===== src/rtl/reaction_round_controller_pkg.sv =====
// reaction_round_controller_pkg: state encodings, BCD limit and LFSR step shared by the round controller
package reaction_round_controller_pkg;
  localparam logic [2:0] S_IDLE   = 3'd0;
  localparam logic [2:0] S_ARMED  = 3'd1;
  localparam logic [2:0] S_TIMING = 3'd2;
  localparam logic [2:0] S_DONE   = 3'd3;
  localparam logic [2:0] S_FOUL   = 3'd4;
  localparam logic [2:0] S_HIGH   = 3'd5;
  localparam logic [15:0] BCD_MAX = 16'h9999;
  // Fibonacci taps 16,14,13,11 expressed as bit positions 15,13,12,10
  localparam logic [15:0] LFSR_TAPS = 16'hB400;
  function automatic logic [15:0] lfsr_next(input logic [15:0] q);
    return {q[14:0], ^(q & LFSR_TAPS)};
  endfunction
endpackage


===== src/rtl/reaction_round_controller_if.sv =====
// reaction_round_controller_if: buttons, timer and display signals between the controller and its surroundings
interface reaction_round_controller_if;
  logic tick, start, stop, show_high, elapsed_ovf;
  logic [15:0] elapsed;
  logic led, bcd_clear, bcd_run, result_valid, new_record, foul, hs_show;
  logic [15:0] result, high_score;
  modport master (
    output tick, start, stop, show_high, elapsed, elapsed_ovf,
    input  led, bcd_clear, bcd_run, result, result_valid, new_record, foul, hs_show, high_score
  );
  modport slave (
    input  tick, start, stop, show_high, elapsed, elapsed_ovf,
    output led, bcd_clear, bcd_run, result, result_valid, new_record, foul, hs_show, high_score
  );
endinterface


===== src/rtl/reaction_round_controller_lfsr.sv =====
// reaction_round_controller_lfsr: free-running 16-bit Fibonacci LFSR for the random hold-off
module reaction_round_controller_lfsr
  import reaction_round_controller_pkg::*;
#(
  parameter logic [15:0] SEED = 16'hACE1
) (
  input  logic        clock,
  input  logic        reset,
  output logic [15:0] q
);
  logic [15:0] q_q, q_d;
  always_comb q_d = lfsr_next(q_q);
  always_ff @(posedge clock or negedge reset) begin
    if (!reset) q_q <= SEED;
    else q_q <= q_d;
  end
  assign q = q_q;
endmodule


===== src/rtl/reaction_round_controller.sv =====
// reaction_round_controller: sequences a reaction round (hold-off, go lamp, timing, capture) and tracks the best score
module reaction_round_controller
  import reaction_round_controller_pkg::*;
#(
  parameter int          DELAY_MIN  = 1000,
  parameter int          DELAY_BITS = 11,
  parameter logic [15:0] LFSR_SEED  = 16'hACE1
) (
  input logic clock,
  input logic reset,
  reaction_round_controller_if.slave bus
);
  localparam int CW = DELAY_BITS + 1;
  logic [2:0] state_q, state_d;
  logic [CW-1:0] delay_cnt_q, delay_cnt_d;
  logic [15:0] result_q, result_d, high_score_q, high_score_d, lfsr;
  logic start_q, stop_q, bcd_clear_q, bcd_clear_d, new_record_q, new_record_d;
  logic start_rise, stop_rise, unused_lfsr;
  reaction_round_controller_lfsr #(.SEED(LFSR_SEED)) u_lfsr (.clock(clock), .reset(reset), .q(lfsr));
  assign unused_lfsr = ^lfsr[15:DELAY_BITS];
  assign start_rise = bus.start & ~start_q;
  assign stop_rise = bus.stop & ~stop_q;
  always_comb begin
    state_d = state_q;
    delay_cnt_d = delay_cnt_q;
    result_d = result_q;
    high_score_d = high_score_q;
    new_record_d = new_record_q;
    bcd_clear_d = 1'b0;
    case (state_q)
      S_IDLE: state_d = start_rise ? S_ARMED : bus.show_high ? S_HIGH : S_IDLE;
      S_ARMED: begin
        state_d = stop_rise ? S_FOUL : delay_cnt_q == '0 ? S_TIMING : S_ARMED;
        if (bus.tick && delay_cnt_q != '0) delay_cnt_d = delay_cnt_q - CW'(1);
      end
      S_TIMING: begin
        if (stop_rise) begin
          state_d = S_DONE;
          result_d = bus.elapsed;
          new_record_d = bus.elapsed < high_score_q;
          high_score_d = new_record_d ? bus.elapsed : high_score_q;
        end else if (bus.elapsed_ovf) begin
          state_d = S_FOUL;
          result_d = BCD_MAX;
        end
      end
      S_DONE, S_FOUL: state_d = start_rise ? S_ARMED : state_q;
      S_HIGH: state_d = bus.show_high ? S_HIGH : S_IDLE;
      default: state_d = S_IDLE;
    endcase
    // every entry into ARMED clears the timer and draws a fresh hold-off
    if (state_d == S_ARMED && state_q != S_ARMED) begin
      bcd_clear_d = 1'b1;
      delay_cnt_d = CW'(DELAY_MIN) + CW'(lfsr[DELAY_BITS-1:0]);
    end
    if (state_d != S_DONE) new_record_d = 1'b0;
  end
  always_ff @(posedge clock or negedge reset) begin
    if (!reset) begin
      state_q <= S_IDLE;
      delay_cnt_q <= '0;
      result_q <= 16'h0000;
      high_score_q <= BCD_MAX;
      start_q <= 1'b0;
      stop_q <= 1'b0;
      bcd_clear_q <= 1'b0;
      new_record_q <= 1'b0;
    end else begin
      state_q <= state_d;
      delay_cnt_q <= delay_cnt_d;
      result_q <= result_d;
      high_score_q <= high_score_d;
      start_q <= bus.start;
      stop_q <= bus.stop;
      bcd_clear_q <= bcd_clear_d;
      new_record_q <= new_record_d;
    end
  end
  assign bus.led = state_q == S_TIMING || state_q == S_DONE;
  assign bus.bcd_run = state_q == S_TIMING;
  assign bus.result_valid = state_q == S_DONE;
  assign bus.foul = state_q == S_FOUL;
  assign bus.hs_show = state_q == S_HIGH;
  assign bus.bcd_clear = bcd_clear_q;
  assign bus.new_record = new_record_q;
  assign bus.result = result_q;
  assign bus.high_score = high_score_q;
endmodule

===== src/flat_wrapper.sv =====
// flat-port wrapper written by rule: the top's interface ports become plain ports
module reaction_round_controller_flat import reaction_round_controller_pkg::*;
#(
  parameter int          DELAY_MIN  = 1000,
  parameter int          DELAY_BITS = 11,
  parameter logic [15:0] LFSR_SEED  = 16'hACE1
)
  (clock, reset, bus_tick, bus_start, bus_stop, bus_show_high, bus_elapsed, bus_elapsed_ovf, bus_led, bus_bcd_clear, bus_bcd_run, bus_result, bus_result_valid, bus_new_record, bus_foul, bus_hs_show, bus_high_score);
  reaction_round_controller_if bus_i ();
  input logic clock;
  input logic reset;
  input wire logic [$bits(bus_i.tick)-1:0] bus_tick;
  input wire logic [$bits(bus_i.start)-1:0] bus_start;
  input wire logic [$bits(bus_i.stop)-1:0] bus_stop;
  input wire logic [$bits(bus_i.show_high)-1:0] bus_show_high;
  input wire logic [$bits(bus_i.elapsed)-1:0] bus_elapsed;
  input wire logic [$bits(bus_i.elapsed_ovf)-1:0] bus_elapsed_ovf;
  output wire logic [$bits(bus_i.led)-1:0] bus_led;
  output wire logic [$bits(bus_i.bcd_clear)-1:0] bus_bcd_clear;
  output wire logic [$bits(bus_i.bcd_run)-1:0] bus_bcd_run;
  output wire logic [$bits(bus_i.result)-1:0] bus_result;
  output wire logic [$bits(bus_i.result_valid)-1:0] bus_result_valid;
  output wire logic [$bits(bus_i.new_record)-1:0] bus_new_record;
  output wire logic [$bits(bus_i.foul)-1:0] bus_foul;
  output wire logic [$bits(bus_i.hs_show)-1:0] bus_hs_show;
  output wire logic [$bits(bus_i.high_score)-1:0] bus_high_score;
  assign bus_i.tick = bus_tick;
  assign bus_i.start = bus_start;
  assign bus_i.stop = bus_stop;
  assign bus_i.show_high = bus_show_high;
  assign bus_i.elapsed = bus_elapsed;
  assign bus_i.elapsed_ovf = bus_elapsed_ovf;
  assign bus_led = bus_i.led;
  assign bus_bcd_clear = bus_i.bcd_clear;
  assign bus_bcd_run = bus_i.bcd_run;
  assign bus_result = bus_i.result;
  assign bus_result_valid = bus_i.result_valid;
  assign bus_new_record = bus_i.new_record;
  assign bus_foul = bus_i.foul;
  assign bus_hs_show = bus_i.hs_show;
  assign bus_high_score = bus_i.high_score;
  reaction_round_controller #(.DELAY_MIN(DELAY_MIN), .DELAY_BITS(DELAY_BITS), .LFSR_SEED(LFSR_SEED)) u_core (.clock(clock), .reset(reset), .bus(bus_i));
endmodule

===== config.mk =====
export PLATFORM = ihp-sg13g2
export DESIGN_NAME = reaction_round_controller_flat
export DESIGN_NICKNAME = d
export VERILOG_FILES = /design/src/rtl/reaction_round_controller_pkg.sv /design/src/rtl/reaction_round_controller_if.sv /design/src/rtl/reaction_round_controller_lfsr.sv /design/src/rtl/reaction_round_controller.sv /design/src/flat_wrapper.sv
export SDC_FILE = /design/constraint.sdc
export NUM_CORES = 1
export LEC_CHECK = 0
export BUFFER_PORTS_ARGS = -buffer_cell sg13g2_buf_2
export CORE_ASPECT_RATIO = 1.2
export CORE_MARGIN = 20
export CORE_UTILIZATION = 55
export DETAILED_ROUTE_END_ITERATION = 12
export PLACE_DENSITY_LB_ADDON = 0.3
export REMOVE_ABC_BUFFERS = 1
export SLEW_MARGIN = 25
export SYNTH_ARGS = -nofsm -noshare
export SYNTH_HDL_FRONTEND = slang
export SYNTH_HIERARCHICAL = 1
export SYNTH_SLANG_ARGS = --single-unit

===== constraint.sdc =====
create_clock -name clock -period 1.5 [get_ports clock]
set_input_delay 0.15 -clock clock [delete_from_list [all_inputs] [get_ports clock]]
set_output_delay 0.15 -clock clock [all_outputs]
set_load 0.1 [all_outputs]

==> flow_summary.toml, run 1 <==
[die]
start_util_pct = 57.0
ios = 62
row_count = 29
chipWidth_um = 134
die_h_um = 153
taps = 0
die-area_sq_um = 20600
core_sq_um = 10300

[placed_design]
io_buffers = 61
placed_cells = 387
place_ws_ns = 0.0885
placed_area_sq_um = 6460
globalplace.congestion = 0.538
dp_hpwl_um = 7970

[worst_setup_path]
worstPathArrival_ns = 1.58
crit_path_end_kind = "register"
reg2reg_to = "u_core/delay_cnt_q[6]$_DFFE_PN0P_"
crit_type = "register to register"
required_ns = 1.71
r2r-start = "u_core/delay_cnt_q[4]$_DFFE_PN0P_"
crit_start = "u_core/delay_cnt_q[4]$_DFFE_PN0P_"
worst-r2r-setup-slack_ns = 0.13
setup.worst_path.start_class = "register"
cp_max_fo = 8
cp-endpoint = "u_core/delay_cnt_q[6]$_DFFE_PN0P_"
reg2reg_depth = 7

[run_status]
violations = "fanout limit"
outcome = "finished with violations"

[global_route]
grt_pass1_vias = 2537
grt_pass1_wl_um = 16400
grt_max_degree = 17
grt_antenna_before_repair = 0
grt-ovfl-total = 0
track_usage_pct = 7.38

[timing]
setup_slack_ns = 0.132
drv_fanout = 1
tightestPinTransition_ns = 0.486
fmax_ghz = 0.731
finalCritPeriodShare_pct = 91.2
setup_viol = 0
finClkSkew_ns = 0.00556
slew_headroom_pct = 80.6
finalHoldViolations = 0
fin_crit_ns = 1.37
rsz0062_at_grt = "no"
maxSlewViolCount = 0

[drt]
drt-metal2-wl_um = 5790
wl_metal3_um = 4280
drt_wl_total_um = 10300
routedWlPerCell_um = 24.5
route.vias.total = 2430
drc = 0
wl_metal4_um = 171
ant_nets = 0
firstDrtPassIters = 4
avgViaCountPerCell = 5.80
drt_iter0_drc = 94

[pwr]
powerDensity_nw_per_um2 = 745
vdd_drop_max_uv = 10800
leakage_nw = 254

[logic_synthesis]
yosysWarningCount = 5
syn_area_sq_um = 5880
synthCells = 316
synth.avg_cell_area_sq_um = 18.6

[cts]
htreeDepth = 4
cts_buffer_depth = 2
cts_sinks = 67
cts_root_buffer = "buf_4"
cts_made_buffers = 17
path_clk_slew_ns = 0.03
cts_tree = "built"
worstSkewPairLatency_ns = 0.33

[hold_path]
hp-class = "input pin to async pin"

[run]
maxCapViolCount = 0

[layout]
syn_to_final_growth_pct = 18.6
finalNonFillerCells = 419
diodes = 0
drive_gt1_share_pct = 23.6
num-nets-final = 431
fin_area_sq_um = 6970
==> per-layer routing <==
layer	part of all wire (%)	track usage (%)	vias up
Metal1	-	-	1298
Metal2	56	19.8	1083
Metal3	42	10.8	46
Metal4	1.7	0	3
Metal5	0.078	0	-
==> worst max-delay path, cell delays in order (launching register included) <==
cell and delay, ns:
dfrbpq_1 0.23, nor4_2 0.21, and3_2 0.20, nand3_1 0.08, o21ai_1 0.07, nand3b_1 0.18
buf_8 0.13, mux2_1 0.16
==> cell usage in the layout (no fill, tap or decap), types with 7 or more instances in the layout <==
master,n
inv_1,66
dfrbpq_1,66
buf_2,63
buf_1,24
mux2_1,21
nand2b_1,18
a22oi_1,18
buf_8,17
o21ai_1,17
nor2b_1,12
nand3_1,10
xnor2_1,9
nor2_1,8
a21oi_1,8
xor2_1,8
nor3_1,7
mux2_2,7
==> metrics by stage <==
step	hold slack [ns]	total power [mW]	setup TNS [ns]	utilization [%]
finish	0.0174	5.19	0	67.6
global route	0.00554	5.41	0	67.6
CTS	0.00372	5.22	0	67.5
detailed placement	0.202	3.86	0	62.7
global placement	0.197	3.83	0	62.7
floorplan	0.182	3.58	-13.84	-
==> registers in the layout (all words and copies together), names as in the netlist <==
register	flops
u_core/bus.high_score	16
u_core/bus.result	16
u_core/u_lfsr/q	16
u_core/delay_cnt_q	12
u_core/state_q	3
u_core/bus.bcd_clear	1
u_core/bus.new_record	1
u_core/start_q	1
u_core/stop_q	1
==> cell type report <==
type | count | area (sq um)
clock inverter | 13 | 70.8
sequential | 67 | 3280
multi-input combinational | 177 | 2110
fill | 496 | 3340
clock buffer | 17 | 392
timing repair buffer | 91 | 816
inverter | 54 | 296
==> worst min path at each step <==
stage | start | end | depth (start not counted)
after floorplan | bus_start | u_core/start_q$_DFF_PN0_ | 0
after global placement | u_core/u_lfsr/q[6]$_DFF_PN1_ | u_core/u_lfsr/q[7]$_DFF_PN1_ | 0
after detailed placement | u_core/u_lfsr/q[1]$_DFF_PN0_ | u_core/u_lfsr/q[2]$_DFF_PN0_ | 0
after CTS | bus_elapsed[0] | u_core/bus.result[0]$_DFFE_PN0P_ | 3
after global routing | reset | u_core/bus.high_score[4]$_DFFE_PN1P_ | 1
final | reset | u_core/bus.high_score[2]$_DFFE_PN0P_ | 1
==> where the power goes <==
part	switching, mW	internal, mW
clock network	0.511	0.829
logic	0.604	0.391
registers	0.152	2.70
==> timing repair <==
| item | 4_1_cts | 5_1_grt |
|---|---|---|
| setup endpoints to repair | 0 | 12 |
| resized for setup | 0 | 3 |
| setup buffers | 0 | 0 |
| hold buffers | 2 | 0 |
| endpoints found under the hold margin | 2 | 0 |
Note: power is estimated with default switching activity, not from simulation.
==> run 2, diff against run 1 <==
Settings changed: CTS_CLUSTER_DIAMETER from default to 40, RECOVER_POWER from default to 50.
Clock period 1.5 ns to 1.7 ns, I/O delays scaled along.
==> run 2 against run 1 <==
The flow still finishes with violations (fanout limit). Largest power group unchanged. Count of clock-buffer cells in the layout unchanged. Global-route usage fell by 0.25 points. Clock power fell by 12%. Clock skew fell by 0.0026 ns.
==> flow_summary.toml, run 2 (synthesis gave the netlist of run 1 again) <==
[run_status]
outcome = "finished with violations"
violations = "fanout limit"

[timing]
finalHoldViolations = 0
drv_fanout = 1
slew_headroom_pct = 80.6
setup_viol = 0
setup_slack_ns = 0.244
rsz0062_at_grt = "no"
fmax_ghz = 0.687
maxSlewViolCount = 0
finalCritPeriodShare_pct = 85.6
fin_setup_tns_ns = 0
fin_crit_ns = 1.46
finClkSkew_ns = 0.00296
tightestPinTransition_ns = 0.487

[global_route]
grt_pass1_vias = 2497
track_usage_pct = 7.13
grt_antenna_before_repair = 0
grt_pass1_wl_um = 16100
grt_max_degree = 17
grt-ovfl-total = 0

[pwr]
p_switching_mw = 1.10
leakage_nw = 257
p_int_mw = 3.44
p_clk_share_pct = 26.0
p_total_mw = 4.55
pwr-share-seq_pct = 55.2
vdd_drop_max_uv = 6700
switching_share_pct = 24.3
powerDensity_nw_per_um2 = 657
power_frac_comb_pct = 18.8

[drt]
routedWlPerCell_um = 24.0
drt_wl_total_um = 9950
wl_metal3_um = 4190
wl_metal4_um = 125
ant_nets = 0
drt-metal2-wl_um = 5640
route.vias.total = 2394
drt_iter0_drc = 117
avgViaCountPerCell = 5.78
drc = 0
firstDrtPassIters = 4

[worst_setup_path]
reg2reg_depth = 8
crit_type = "input pin to register"
crit_path_end_kind = "register"
crit_start = "bus_stop"
r2r-start = "u_core/state_q[2]$_DFF_PN0_"
slowest_delay_ns = 0.35
worstPathArrival_ns = 1.67
cp_max_fo = 8
setup.worst_path.start_class = "input pin"
crit_slowest_cell = "dlygate4sd3_1"
required_ns = 1.91
cp_cell_sequence = "dlygate4sd3_1 > buf_1 > nor2b_1 > nand3_1 > a221oi_1 > o21ai_1 > a21oi_2 > buf_4 > mux2_2"

[run]
maxCapViolCount = 0

[cts]
path_clk_slew_ns = 0.03
cts_made_buffers = 17
htreeDepth = 4
worstSkewPairLatency_ns = 0.33
cts_root_buffer = "buf_4"
cts_buffer_depth = 2
cts_resized = 0
cts_sinks = 67
cts_tree = "built"

[layout]
diodes = 0
finalNonFillerCells = 414
num-nets-final = 426
syn_to_final_growth_pct = 17.7
nFillCells = 501
layout_common_cells = "67 x dfrbpq_1, 66 x inv_1, 58 x buf_2"
fin_util_pct = 67.0
layout_commonest_cell = "dfrbpq_1"
drive_gt1_share_pct = 22.5

[placed_design]
place_ws_ns = 0.248
dp_hpwl_um = 7770
placed_cells = 382
globalplace.congestion = 0.535
io_buffers = 61

[die]
die_h_um = 153
start_util_pct = 57.0
row_count = 29
core_sq_um = 10300
taps = 0
ios = 62
die-area_sq_um = 20600
chipWidth_um = 134

[hold_path]
hp-class = "input pin to register"
hp-start = "bus_elapsed[0]"
min_path_cells = 3
==> run 2: worst paths after layout <==
check | slack (ns) | end
worst min register to register | 0.21 | u_core/u_lfsr/q[2]$_DFF_PN0_
worst max-delay path | 0.24 | u_core/bus.high_score[6]$_DFFE_PN0P_
min in group asynchronous | 0.15 | u_core/bus.result[1]$_DFFE_PN0P_
worst max register to register | 0.25 | u_core/bus.high_score[6]$_DFFE_PN0P_
max in group asynchronous | 1.00 | u_core/bus.result[14]$_DFFE_PN0P_
worst min-delay path | 0.04 | u_core/bus.result[0]$_DFFE_PN0P_
==> run 2: repair_timing <==
action,in CTS,in global routing
hold endpoints to repair,2,0
endpoints found under the setup margin,0,0
setup buffers,0,0
hold buffers,2,0
==> run 2: metrics by stage <==
step	hold slack (ns)	area (sq um)
6_report	0.0361	6910
4_1_cts	0.0264	6920
2_1_floorplan	0.193	5690
3_5_place_dp	0.203	6420
3_3_place_gp	0.196	6420
5_1_grt	0.0221	6910
==> run 2: final cells by class <==
| class | instances | area, sq um | area share (%) |
|---|---|---|---|
| clock buffers | 17 | 392 | 5.67 |
| flip-flops and latches | 67 | 3280 | 47.5 |
| repair buffers | 86 | 762 | 11.0 |
| multi-input cells | 177 | 2110 | 30.5 |
| inverters | 54 | 296 | 4.28 |
| clock inverters | 13 | 70.8 | 1.02 |
==> run 2: power groups by stage <==
stage          clock network (mW)  logic (mW)  registers [mW]
2_1_floorplan                   0       0.477            2.69
3_3_place_gp                    0       0.841            2.52
3_5_place_dp                    0       0.850            2.53
4_1_cts                      1.20       0.860            2.51
5_1_grt                      1.27       0.922            2.54
6_report                     1.18       0.854            2.51
==> run 2: worst max-delay path: cells and delay by family <==
| kind | cells | cell delay, ns |
|---|---|---|
| AOI/OAI and AO/OA | 3 | 0.37 |
| and+or+nand+nor | 2 | 0.32 |
| buffers and inverters | 3 | 0.62 |
| muxes | 1 | 0.19 |
==> run 2: per-layer routing <==
layer | track usage (%) | share of wire, % | vias up
Metal4 | 0 | 1.3 | 0
Metal5 | 0 | 0 | -
Metal1 | - | - | 1286
Metal3 | 10.4 | 42 | 41
Metal2 | 19.1 | 57 | 1067
